File: config.mk
export PLATFORM = asap7
export DESIGN_NAME = seq_shift_left
export DESIGN_NICKNAME = d
export VERILOG_FILES = /design/src/rtl/alu_pkg.sv /design/src/rtl/shl_stage.sv /design/src/rtl/seq_shift_left.sv
export SDC_FILE = /design/constraint.sdc
export NUM_CORES = 1
export LEC_CHECK = 0
export ABC_AREA = 1
export BUFFER_PORTS_ARGS = -buffer_cell BUFx3_ASAP7_75t_R
export CAP_MARGIN = 15
export CORE_MARGIN = 1.5
export CORE_UTILIZATION = 50
export CORNER = WC
export DETAILED_ROUTE_END_ITERATION = 12
export PLACE_DENSITY = 0.74
export SYNTH_ARGS = -nofsm -noshare
export SYNTH_HDL_FRONTEND = slang
export SYNTH_SLANG_ARGS = --single-unit
export TNS_END_PERCENT = 20
File: constraint.sdc
# times in ps, capacitances in fF
create_clock -name clk -period 560 [get_ports clk]
set_clock_uncertainty 5 [all_clocks]
set_input_delay 0 -clock clk [delete_from_list [all_inputs] [get_ports clk]]
set_output_delay 0 -clock clk [all_outputs]
set_load 1 [all_outputs]
File: src/rtl/alu_pkg.sv
// Shared ALU datapath constants and the left-shifter FSM state type.
package alu_pkg;

  localparam int ALU_WIDTH = 16;
  localparam int ALU_SHW   = 4;

  typedef enum logic [1:0] {
    IDLE  = 2'd0,
    SHIFT = 2'd1,
    DONE  = 2'd2
  } shl_state_t;

endpackage : alu_pkg

File: src/rtl/shl_stage.sv
// One conditional left-shift-by-(1<<K) stage of the sequential shifter.
// Define SEQ_SHL_ROTATE_EN to rotate left instead of shifting with zero fill.
module shl_stage #(
  parameter int WIDTH = 16,
  parameter int K     = 0
) (
  input  logic             en,
  input  logic [WIDTH-1:0] d,
  output logic [WIDTH-1:0] q
);

  localparam int S = 1 << K;

  logic [WIDTH-1:0] moved;

`ifdef SEQ_SHL_ROTATE_EN
  // Bits leaving the MSB re-enter at the LSB.
  assign moved = (d << S) | (d >> (WIDTH - S));
`else
  assign moved = d << S;
`endif

  assign q = en ? moved : d;

endmodule : shl_stage

File: src/rtl/seq_shift_left.sv
// Multi-cycle left shifter: one binary-weighted stage per clock, valid/ready on both sides.
// Define SEQ_SHL_ROTATE_EN to make every stage a left rotate (handled inside shl_stage).
//
// Handshake: a transfer happens on a rising edge where valid && ready are both high;
// the producer holds d_in/shamt/in_valid until in_ready, the result is held until out_ready.
module seq_shift_left
  import alu_pkg::*;
#(
  parameter int WIDTH = ALU_WIDTH
) (
  input  logic                     clk,
  input  logic                     reset_n,
  input  logic                     in_valid,
  output logic                     in_ready,
  input  logic [WIDTH-1:0]         d_in,
  input  logic [$clog2(WIDTH)-1:0] shamt,
  output logic                     out_valid,
  input  logic                     out_ready,
  output logic [WIDTH-1:0]         d_out,
  output logic                     carry_out,
  output logic                     zero,
  output logic [1:0]               dbg_state
);

  localparam int SHW = $clog2(WIDTH);
  localparam int STW = (SHW > 1) ? $clog2(SHW) : 1;

  shl_state_t       state_q, state_d;
  logic [STW-1:0]   stage_q, stage_d;
  logic [WIDTH-1:0] data_q,  data_d;
  logic [SHW-1:0]   shamt_q, shamt_d;
  logic             carry_q, carry_d;

  logic [WIDTH-1:0] stage_out [SHW];
  logic [WIDTH-1:0] stage_sel;
  logic [SHW:0]     msb_idx;
  logic             accept_carry;

  for (genvar k = 0; k < SHW; k++) begin : g_stage
    shl_stage #(
      .WIDTH (WIDTH),
      .K     (k)
    ) u_stage (
      .en (shamt_q[k]),
      .d  (data_q),
      .q  (stage_out[k])
    );
  end

  // Shift-amount mux: the stage counter picks which weighted stage applies this cycle.
  always_comb begin
    stage_sel = data_q;
    for (int k = 0; k < SHW; k++) begin
      if (stage_q == STW'(k)) begin
        stage_sel = stage_out[k];
      end
    end
  end

  // Last bit to leave the MSB is d_in[WIDTH-shamt]; in rotate mode that same bit
  // lands in result[0], so one expression serves both builds.
  always_comb begin
    msb_idx      = (SHW + 1)'(WIDTH) - {1'b0, shamt};
    accept_carry = (shamt == '0) ? 1'b0 : d_in[msb_idx[SHW-1:0]];
  end

  always_comb begin
    state_d = state_q;
    stage_d = stage_q;
    data_d  = data_q;
    shamt_d = shamt_q;
    carry_d = carry_q;
    unique case (state_q)
      IDLE: begin
        if (in_valid) begin
          data_d  = d_in;
          shamt_d = shamt;
          carry_d = accept_carry;
          stage_d = '0;
          state_d = SHIFT;
        end
      end
      SHIFT: begin
        data_d = stage_sel;
        if (stage_q == STW'(SHW - 1)) begin
          stage_d = '0;
          state_d = DONE;
        end else begin
          stage_d = stage_q + 1'b1;
        end
      end
      DONE: begin
        if (out_ready) begin
          state_d = IDLE;
        end
      end
      default: state_d = IDLE;
    endcase
  end

  always_ff @(posedge clk or negedge reset_n) begin
    if (!reset_n) begin
      state_q <= IDLE;
      stage_q <= '0;
      data_q  <= '0;
      shamt_q <= '0;
      carry_q <= 1'b0;
    end else begin
      state_q <= state_d;
      stage_q <= stage_d;
      data_q  <= data_d;
      shamt_q <= shamt_d;
      carry_q <= carry_d;
    end
  end

  always_comb begin
    in_ready  = (state_q == IDLE);
    out_valid = (state_q == DONE);
    d_out     = data_q;
    carry_out = carry_q;
    zero      = (data_q == '0);
    dbg_state = state_q;
  end

endmodule : seq_shift_left
-- After elaboration in Yosys (flattened, before gate mapping)
Cells that the tools add are included.
- $add $sub $neg: 2
- reductions and logical operators: 9
- $lt $le $gt $ge: 1
- equal/unequal tests: 13
- multiplexer cells: 20
- operator list (operator ; count):
    16-bit 2-to-1 mux ; 9
    16-bit case mux with 2 select lines ; 1
    16-bit zero test ; 1
    5-bit inequality test (second input constant) ; 3
    2-bit 2-to-1 mux ; 5
    7-bit AND reduction ; 1
    2-bit equality test (second input constant) ; 3
    2-bit case mux with 3 select lines ; 1
    4-bit by 5-bit less-than comparator with 1-bit output (second input constant) ; 1
    1-bit binary-select mux with 4-bit select ; 1
    2-bit by 1-bit equality test with 1-bit output (second input constant) ; 2
    2-bit zero test ; 2
    4-bit zero test ; 1
    2-bit inequality test (second input constant) ; 2
    4-bit inequality test (second input constant) ; 1
    2-bit case mux with 2 select lines ; 1
    2-bit AND reduction ; 2
    1-bit by 4-bit subtractor with 4-bit output (first input constant) ; 1
    3-bit inequality test (second input constant) ; 1
    3-bit AND reduction ; 1
    2-bit by 1-bit adder with 2-bit output (second input constant) ; 1
    1-bit 2-to-1 mux ; 2
    2-bit by 1-bit inequality test with 1-bit output (second input constant) ; 1
    2-bit nonzero test ; 1
- register bits: 25
- logic and storage cells: 50
- input bits: 24

-- Longest topological paths before layout
Gate-level depths: netlist of run 1.
- depth after elaboration: 6
- depth in mapped cells: 8
- depth with buffers taken out: 8

-- By module
Synthesis of run 1 repeated with hierarchy kept, for this count alone.
- cells, all modules: 450
- area total of the unflattened synthesis: 53.232 µm²
- by module, submodules not included (module ; area each (µm²) ; seq. area each (µm²) ; times used ; cells each):
    seq_shift_left ; 32.820 ; 9.477 ; 1 ; 274
    shl_stage at g_stage[0].u_stage ; 6.109 ; 0.000 ; 1 ; 50
    shl_stage at g_stage[1].u_stage ; 5.876 ; 0.000 ; 1 ; 48
    shl_stage at g_stage[2].u_stage ; 4.724 ; 0.000 ; 1 ; 43
    shl_stage at g_stage[3].u_stage ; 3.703 ; 0.000 ; 1 ; 35

-- Worst setup path before layout of run 1
Ideal clock, no wire load.
- path type: register to register
- start: register stage_q[0]
- end: register data_q[5] (netlist: d_out[5])
- arrival: 406.3 ps
- setup time: 35.4 ps
- cell stages (with the launch flop): 9
- buffers on the path: 1
- slack: 113.2 ps
- data required time: 519.6 ps
- cells stage by stage: DFFASRHQNx1 > INVx2 > NOR2x2 > NAND2x1 > NAND3x1 > AOI21x1 > BUFx12f > NAND2x2 > NAND2x2
- longest elaborated chain between the ends: 5
- elaborated cells on any way between the ends: 14
- RTL lines (element ; line ; source):
    start, declared ; seq_shift_left.sv:29 ; logic [STW-1:0] stage_q, stage_d;
    start signal, assigned ; seq_shift_left.sv:110 ; stage_q <= stage_d;
    2-bit by 1-bit equality test with 1-bit output ; seq_shift_left.sv:54 ; if (stage_q == STW'(k)) begin
    16-bit 2-to-1 mux (3 in series) ; seq_shift_left.sv:54 ;
    16-bit case mux with 2 select lines ; seq_shift_left.sv:73 ; unique case (state_q)
    end signal, assigned ; seq_shift_left.sv:111 ; data_q <= data_d;
    end, declared ; seq_shift_left.sv:30 ; logic [WIDTH-1:0] data_q, data_d;
Several ways; a longest one is shown, not always the timed one.
A chain may end at the register's enable or synchronous reset.

-- Worst setup path in the final report of run 1
- start: register state_q[0] (netlist: dbg_state[0])
- end: register data_q[7] (netlist: d_out[7])
- longest elaborated chain between the ends: 3
- elaborated cells on any way between the ends: 11
- RTL lines (element ; line ; source):
    start, declared ; seq_shift_left.sv:28 ; shl_state_t state_q, state_d;
    start signal, assigned ; seq_shift_left.sv:109 ; state_q <= state_d;
    2-bit by 1-bit equality test with 1-bit output or 2-bit zero test (tied branches) ; seq_shift_left.sv:73 ;
    5-bit inequality test (no source line), or another cell as far along ; -- ;
    7-bit AND reduction (no source line) ; -- ;
Several ways; a longest one is shown, not always the timed one.

==> results.py, run 1 <==
metrics = {
    "critical_path": {
        "cp_top_family": "simple AND/OR/NAND/NOR gates",
        "cp-end-kind": "flop",
        "critPathMaxFanout": 18,
        "critPathRequiredTime_ps": 611,
        "worstPathArrival_ps": 555,
        "critical_path.startpoint": "dbg_state[0]$_DFFE_PN0P_",
        "rrSetupSlack_ps": 56,
        "critPathLaunchType": "flop",
        "crit_buf_inv": 1,
        "crit_path_max_incr_delay_ps": 133,
        "cp_slowest_cell": "DFFASRHQNx1",
        "path_cells": "INVx5 -> NAND2x2 -> NOR2x1 -> OAI21x1 -> OAI21x1 -> NAND2x2 -> NAND2x2",
        "criticalPathCategory": "flop to flop",
        "cpMostUsedCell": "NAND2x2",
        "timing.rr.start": "dbg_state[0]$_DFFE_PN0P_",
    },
    "power": {
        "p_leak_nw": 425,
        "ir_drop_v": 0.00281,
        "powerDensity_nw_per_um2": 10200,
        "p_total_w": 0.000445,
    },
    "synth": {
        "synth.area.top_cells": "DFFASRHQNx1 28%, OAI21x1 11%, NAND2x1 10%",
        "synthesis.area_um2": 34.0,
        "synthArstFlopShare_pct": 100,
        "synth_seq_area_share_pct": 27.9,
        "synth.most_common_cell": "NAND2x1",
        "yosysTopAreaCell": "DFFASRHQNx1",
        "yosys-top-cells-count": "40 x NAND2x1, 32 x INVx1, 32 x OAI21x1, 28 x AO21x1, 25 x DFFASRHQNx1",
        "synthFlopType": "DFFASRHQNx1",
        "ys_ff_latch": 25,
        "synth.distinct_cells": 29,
        "netlist.area_leader.share_pct": 27.9,
        "ys_warn_count": 1,
        "synth_cells": 278,
        "avgSynthCellArea_um2": 0.122,
    },
    "routing": {
        "drc_errors": 0,
        "ant_nets": 0,
        "first_pass_iters": 4,
        "post_drt_via_cell_ratio": 6.36,
        "wl_per_cell_um": 1.89,
        "vias": 2887,
        "dr.first_iter.drc_count": 61,
        "wirelength_um": 859,
    },
    "placed_design": {
        "io_buffers": 45,
        "place_hpwl_um": 642,
        "place.gp.congestion": 0.558,
    },
    "global_routing": {
        "grt_usage_pct": 8.65,
        "grt_max_degree": 26,
        "grt_pass1_vias": 2805,
        "gr-total-overflow": 0,
        "grt_pass1_wl_um": 1410,
    },
    "cts": {
        "cts_buffer_depth": 2,
        "h-tree-depth": 1,
        "cts.reportedPaths.clkPinSlew_ps": 78,
        "cts_buffers": 3,
        "cts_tree": "built",
        "root_buffer": "BUFx2",
        "worstSkewPairLatency_ps": 79,
        "clock-sinks": 25,
        "cts_resized": 0,
    },
    "floorplan": {
        "die_y_um": 11.2,
        "die-area_um2": 126,
        "rows": 30,
        "core_area_um2": 66.5,
        "die_w_um": 11.2,
        "initial_core_util_pct": 51.1,
        "ios": 46,
    },
    "finish": {
        "seqCellArea_um2": 9.48,
        "drive_above_1_share_pct": 36.0,
        "nFillCells": 383,
        "multi_input_area_um2": 21.4,
        "layout.nets": 419,
        "antennaDiodeCount": 0,
        "area_growth_pct": 29.0,
    },
    "flow_run": {
        "drv_cap": 0,
    },
    "sta": {
        "worstMarginPinSlew_ps": 215,
        "period_share_pct": 90.0,
        "rsz0062_at_grt": "false",
        "max_freq_ghz": 1.98,
        "max_slew_margin_pct": 32.7,
        "drv_slew": 0,
        "hold_viol": 0,
        "setup_viol": 0,
        "fin_setup_tns_ps": 0,
        "period_needed_ps": 504,
    },
    "hold_path": {
        "hold_path.class": "input pin to asynchronous set/reset pin",
    },
    "status": {
        "outcome": "complete, no violations",
    },
}
cell families after synthesis:
logic type                count (synthesis)  share of synthesized area (%)
and+or+nand+nor                         103                           30.3
buffers and inverters                    50                           8.93
xor gates and xnor gates                  4                           1.89
DFF                                      25                           27.9
other                                     1                          0.129
AOI/OAI and AO/OA                        95                           30.9
final timing paths:
check | endpoint | cells after the start
max reg2reg | d_out[7]$_DFFE_PN0P_ | 7
max | d_out[7]$_DFFE_PN0P_ | 7
min | d_out[1]$_DFFE_PN0P_ | 4
max in group asynchronous | d_out[8]$_DFFE_PN0P_ | 4
min in group clk | shamt_q[1]$_DFFE_PN0P_ | 4
min reg2reg | d_out[0]$_DFFE_PN0P_ | 1
layer usage:
layer	part of all wire [%]	routed length [um]	GRT usage, %
M7	0	0	0
M6	0	0	0
M5	2.6	22	1.86
M4	10	90	2.02
M3	52	445	18.9
M2	35	301	18.9
cell usage in the layout, fill, tap and decap left out, types with 2 or more instances in the layout:
master,n
NAND2x1,40
TIEHIx1,25
AOI22x1,7
DFFASRHQNx1,25
XOR2x2,3
BUFx3,46
AND4x1,5
AND3x1,5
AOI21x1,24
OR3x1,2
INVx2,4
INVx1,32
BUFx2,58
OAI21x1,32
AO21x1,28
NAND2x2,17
NOR2x1,22
AND2x2,9
state kept, by name, indices dropped and copies added (netlist names):
name and count:
carry_out 1, dbg_state 2, stage_q 2, shamt_q 4, d_out 16
what timing repair did:
item | in CTS | in global routing
setup buffers | 0 | 0
endpoints found under the hold margin | 49 | 0
hold buffers | 50 | 0
power breakdown:
| group | switching, W | total, W | leakage, nW | internal [W] |
|---|---|---|---|---|
| sequential | 0.0000266 | 0.0000983 | 57.5 | 0.0000716 |
| combinational | 0.000196 | 0.000328 | 363 | 0.000131 |
| clock | 0.0000145 | 0.0000197 | 4.24 | 0.00000520 |
tightest hold or removal path: cells and delay by family:
kind	cells	cell delay, ps
buf+inv	4	150
layout make-up:
| cell class | instances | area share [%] |
|---|---|---|
| Tie cell | 25 | 2.50 |
| Tap cell | 60 | 3.99 |
| Clock buffer | 3 | 0.499 |
| Clock inverter | 1 | 0.200 |
| Timing Repair Buffer | 101 | 18.3 |
| Sequential cell | 25 | 21.6 |
| Inverter | 37 | 3.96 |
| Multi-Input combinational cell | 202 | 48.9 |
metrics by stage:
step / hold slack, ps / area, um^2 / instances / setup WS, ps / util [%]
2_1_floorplan: -33.2 / 35.0 / 302 / 113 / -
3_3_place_gp: 18.0 / 39.9 / 400 / 75.0 / 60.0
3_5_place_dp: 17.9 / 39.9 / 400 / 68.9 / 60.0
4_1_cts: 2.08 / 43.8 / 454 / 60.1 / 65.9
5_1_grt: 0.558 / 43.8 / 454 / 41.7 / 65.9
6_report: 2.03 / 43.8 / 454 / 55.9 / 65.9
Power figures use the tool's default switching activity.
==> inputs of run 2 (changes only) <==
Settings changed: PLACE_DENSITY 0.74 to 0.81.
Clock period 560 ps to 485 ps, I/O delays scaled along.
==> run 2 against run 1 <==
Against the previous run:
- worst hold slack improved by 0.86 ps
- setup slack got worse by 29 ps
- power rose by 16%
- utilization rose by 0.26 points
- largest cell class unchanged
- largest power group unchanged
==> results.py, run 2 (same netlist as run 1, synthesis figures left out) <==
metrics = {
    "status": {
        "outcome": "complete, no violations",
    },
    "placed_design": {
        "place_worst_setup_slack_ps": 43.2,
        "place.gp.congestion": 0.553,
        "io_buffers": 45,
        "place_hpwl_um": 628,
    },
    "critical_path": {
        "crit_path_max_incr_delay_ps": 143,
        "cp-end-kind": "flop",
        "cp_top_family": "compound AO/OA/AOI/OAI gates",
        "timing.rr.start": "stage_q[0]$_DFFE_PN0P_",
        "worstPathArrival_ps": 499,
        "critPathLaunchType": "flop",
        "critical_path.startpoint": "stage_q[0]$_DFFE_PN0P_",
        "critPathMaxFanout": 15,
        "critPathRequiredTime_ps": 526,
        "crit_buf_inv": 1,
        "criticalPathCategory": "flop to flop",
        "path_cells": "INVx2 -> NOR2x2 -> NAND2x1 -> NAND2x1 -> OAI21x1 -> AOI21x1 -> AOI21x1",
        "cp_slowest_cell": "DFFASRHQNx1",
    },
    "cts": {
        "cts_tree": "built",
        "cts_buffers": 3,
        "cts_setup_buffers": 0,
        "h-tree-depth": 1,
        "clock-sinks": 25,
        "root_buffer": "BUFx2",
        "cts.reportedPaths.clkPinSlew_ps": 74,
        "cts_buffer_depth": 2,
        "worstSkewPairLatency_ps": 79,
        "cts_resized": 0,
    },
    "routing": {
        "dr.first_iter.drc_count": 40,
        "post_drt_via_cell_ratio": 6.28,
        "drc_errors": 0,
        "vias": 2864,
        "wl_m2_um": 289,
        "wirelength_um": 817,
        "m3_length_um": 425,
        "wl_per_cell_um": 1.79,
        "ant_nets": 0,
        "wl_m4_um": 83,
        "first_pass_iters": 4,
    },
    "sta": {
        "drv_slew": 0,
        "period_share_pct": 94.4,
        "hold_viol": 0,
        "hold_ws_ps": 2.89,
        "max_slew_margin_pct": 46.1,
        "rsz0062_at_grt": "false",
        "worstMarginPinSlew_ps": 172,
        "finalWorstSetupSlack_ps": 27.1,
        "setup_viol": 0,
        "max_freq_ghz": 2.18,
        "period_needed_ps": 458,
        "fin_setup_tns_ps": 0,
    },
    "finish": {
        "mostFrequentLayoutCells": "60 x BUFx2, 46 x BUFx3, 40 x NAND2x1",
        "layout.nets": 421,
        "multi_input_area_um2": 21.4,
        "nFillCells": 365,
        "drive_above_1_share_pct": 36.4,
        "seqCellArea_um2": 9.48,
        "largest_register_ffs": 16,
        "area_growth_pct": 29.5,
        "antennaDiodeCount": 0,
        "layout_commonest_cell": "BUFx2",
    },
    "global_routing": {
        "grt_pass1_vias": 2718,
        "grt_max_degree": 26,
        "gr-total-overflow": 0,
        "grt_usage_pct": 8.13,
        "grt_pass1_wl_um": 1330,
    },
    "hold_path": {
        "hp-start": "shamt[1]",
        "hold_path.class": "input pin to flop",
    },
    "power": {
        "ir_drop_v": 0.00482,
        "powerDensity_nw_per_um2": 11700,
        "p_leak_nw": 428,
    },
    "floorplan": {
        "rows": 30,
        "core_area_um2": 66.5,
        "die_w_um": 11.2,
        "ios": 46,
        "die-area_um2": 126,
        "initial_core_util_pct": 51.1,
        "die_y_um": 11.2,
    },
    "flow_run": {
        "drv_cap": 0,
    },
}
[run 2: repair_timing]
| item | in CTS | in global routing |
|---|---|---|
| hold endpoints to repair | 49 | 0 |
| endpoints found under the setup margin | 0 | 0 |
| hold buffers | 47 | 0 |
[run 2: layout make-up]
class | instances | share of cell area, %
well taps | 60 | 3.98
clock buffers | 4 | 0.663
repair buffers | 103 | 18.7
flip-flops and latches | 25 | 21.5
inverters | 37 | 3.94
multi-input cells | 202 | 48.7
tie cells | 25 | 2.49
[run 2: worst reg2reg max path, stage delays in order (launching register included)]
cell         delay [ps]
DFFASRHQNx1         143
INVx2                45
NOR2x2               31
NAND2x1              33
NAND2x1              22
OAI21x1              82
AOI21x1              40
AOI21x1              25
[run 2: where the power goes]
group	leakage [nW]	internal, W	total (W)	switching (W)
Combinational	366	0.000154	0.000381	0.000226
Sequential	57.5	0.0000827	0.000112	0.0000296
Clock	3.77	0.00000658	0.0000216	0.0000150
Total	428	0.000244	0.000515	0.000271
[run 2: final timing paths]
check | cells after the start | to | slack [ps]
setup / recovery | 7 | d_out[8]$_DFFE_PN0P_ | 27
hold / removal | 4 | shamt_q[1]$_DFFE_PN0P_ | 3
setup reg to reg | 7 | d_out[8]$_DFFE_PN0P_ | 27
hold reg to reg | 1 | d_out[0]$_DFFE_PN0P_ | 96
max in group asynchronous | 5 | d_out[5]$_DFFE_PN0P_ | 400
min in group asynchronous | 5 | carry_out$_DFFE_PN0P_ | 20
[run 2: metrics by stage]
stage,utilization [%],std cells,power (W),area [um^2]
floorplan,-,302,0.000426,35.0
global placement,60.6,405,0.000482,40.3
detailed placement,60.6,405,0.000486,40.3
CTS,66.2,456,0.000515,44.0
global route,66.2,456,0.000535,44.0
finish,66.2,456,0.000515,44.0
[run 2: routing by layer]
layer  share of wire, %  global-route usage (%)  up-vias
M5                  2.2                    2.12        0
M3                   52                    17.4      170
M1                    -                       -     1118
M6                    0                       0        0
M4                   10                    1.89       17
M7                    0                       0        -
M2                   35                    17.9     1559
==> inputs of run 3 (changes only) <==
Settings changed: MAX_ROUTING_LAYER set to M5.
==> run 3 against run 2 <==
Against the previous run:
- the flow now finishes with violations (hold timing)
- non-clock buffer count shrank 1
- die area unchanged
- register-to-register slack better by 7 ps
- setup slack better by 7.2 ps
- utilization shrank 0.11 points
- critical path depth did not move
- flip-flop and latch count stayed put
- first-iteration DRC count decreased by 35%
==> results.py, run 3 (same netlist as run 1, synthesis figures left out) <==
metrics = {
    "critical_path": {
        "criticalPathCategory": "flop to flop",
        "cp-end-kind": "flop",
        "critPathLaunchType": "flop",
        "cp_slowest_cell": "DFFASRHQNx1",
        "critPathRequiredTime_ps": 527,
        "critical_path.startpoint": "stage_q[0]$_DFFE_PN0P_",
        "path_cells": "INVx2 -> NOR2x2 -> NAND2x1 -> NAND2x1 -> OAI21x1 -> AOI21x1 -> AOI21x1",
        "worstPathArrival_ps": 493,
        "critPathMaxFanout": 15,
        "timing.rr.start": "stage_q[0]$_DFFE_PN0P_",
        "crit_path_max_incr_delay_ps": 141,
    },
    "finish": {
        "instances_no_fill": 455,
        "drive_above_1_share_pct": 36.2,
        "nFillCells": 363,
        "antennaDiodeCount": 0,
        "mostFrequentLayoutCells": "59 x BUFx2, 46 x BUFx3, 40 x NAND2x1",
        "layout.nets": 420,
        "area_growth_pct": 29.3,
        "design_area_um2": 43.9,
        "layout_commonest_cell": "BUFx2",
        "largest_register_ffs": 16,
    },
    "power": {
        "ir_drop_v": 0.00374,
        "p_leak_nw": 427,
        "powerDensity_nw_per_um2": 11700,
    },
    "cts": {
        "cts.reportedPaths.clkPinSlew_ps": 70,
        "root_buffer": "BUFx2",
        "cts_buffers": 3,
        "cts_setup_buffers": 0,
        "cts_tree": "built",
        "h-tree-depth": 1,
        "cts_resized": 0,
        "worstSkewPairLatency_ps": 76,
        "clock-sinks": 25,
        "cts_buffer_depth": 2,
    },
    "routing": {
        "post_drt_via_cell_ratio": 6.31,
        "dr.first_iter.drc_count": 26,
        "ant_nets": 0,
        "vias": 2870,
        "drc_errors": 0,
        "first_pass_iters": 5,
        "wirelength_um": 827,
        "wl_per_cell_um": 1.82,
    },
    "hold_path": {
        "hold_path.class": "input pin to asynchronous set/reset pin",
    },
    "floorplan": {
        "die_y_um": 11.2,
        "die-area_um2": 126,
        "core_area_um2": 66.5,
        "rows": 30,
        "die_w_um": 11.2,
        "ios": 46,
        "initial_core_util_pct": 51.1,
    },
    "status": {
        "failed_checks": "hold timing",
        "outcome": "finished, violations left",
    },
    "sta": {
        "period_needed_ps": 451,
        "max_freq_ghz": 2.22,
        "finalWorstSetupSlack_ps": 34.3,
        "worstMarginPinSlew_ps": 175,
        "drv_slew": 0,
        "period_share_pct": 92.9,
        "max_slew_margin_pct": 45.5,
        "rsz0062_at_grt": "false",
        "setup_viol": 0,
        "hold_ws_ps": -0.585,
        "fin_setup_tns_ps": 0,
        "hold_viol": 1,
    },
    "placed_design": {
        "place_worst_setup_slack_ps": 48.8,
        "place_hpwl_um": 628,
        "dpl_cell_area_um2": 40.3,
        "io_buffers": 45,
        "dp_cells": 405,
        "place.gp.congestion": 0.624,
    },
    "global_routing": {
        "grt_pass1_wl_um": 1350,
        "grt_usage_pct": 10.8,
        "grt_pass1_vias": 2763,
        "gr-usage-m2_pct": 18.0,
        "use_m4_pct": 2.06,
        "gr-total-overflow": 0,
        "busiest_layer": "M2",
        "m3_usage_pct": 17.9,
        "grt_max_degree": 26,
    },
    "flow_run": {
        "drv_cap": 0,
    },
}
==> run 3: critical path, delay by kind of cell, from the launching register on <==
| family | cells | cell delay, ps |
|---|---|---|
| AO/OA/AOI/OAI | 3 | 143 |
| flip-flops | 1 | 141 |
| AND/OR/NAND/NOR | 3 | 82 |
| buffers and inverters | 1 | 45 |
==> run 3: where the power goes <==
part	switching, W	leakage, nW	total [W]	internal (W)
clock network	0.0000147	3.77	0.0000212	0.00000658
logic	0.000227	365	0.000382	0.000154
registers	0.0000299	57.5	0.000113	0.0000827
==> run 3: area by class of cell <==
class                      count  area, um^2  area share, %
tap                           60        1.75           3.98
sequential                    25        9.48           21.6
inverter                      37        1.74           3.95
timing repair buffer         102        8.15           18.6
clock buffer                   4       0.292          0.664
tie                           25        1.09           2.49
multi-input combinational    202        21.4           48.8
==> run 3: per-stage QoR <==
step	util [%]	total power, W
after floorplan	-	0.000426
after global placement	60.6	0.000482
after detailed placement	60.6	0.000486
after CTS	66.1	0.000516
after global routing	66.1	0.000537
final	66.1	0.000516
==> run 3: path summary, 6_finish.rpt <==
path                                         end  slack [ps]  depth (start not counted)
max in group asynchronous  d_out[13]$_DFFE_PN0P_         425                          4
max reg2reg                 d_out[8]$_DFFE_PN0P_          34                          7
min                        carry_out$_DFFE_PN0P_        -0.6                          4
min in group clk            d_out[6]$_DFFE_PN0P_           1                          6
min reg2reg                 d_out[0]$_DFFE_PN0P_          94                          1
max                         d_out[8]$_DFFE_PN0P_          34                          7
==> run 3: what timing repair did <==
item	CTS	global route
hold buffers	46	0
setup endpoints to repair	0	0
hold endpoints to repair	49	0
==> run 3: metal layers <==
metal  share of wire, %  wire (um)
M2                   35        287
M3                   51        424
M4                   11         93
M5                  2.5         21
M6                    0          0
M7                    0          0
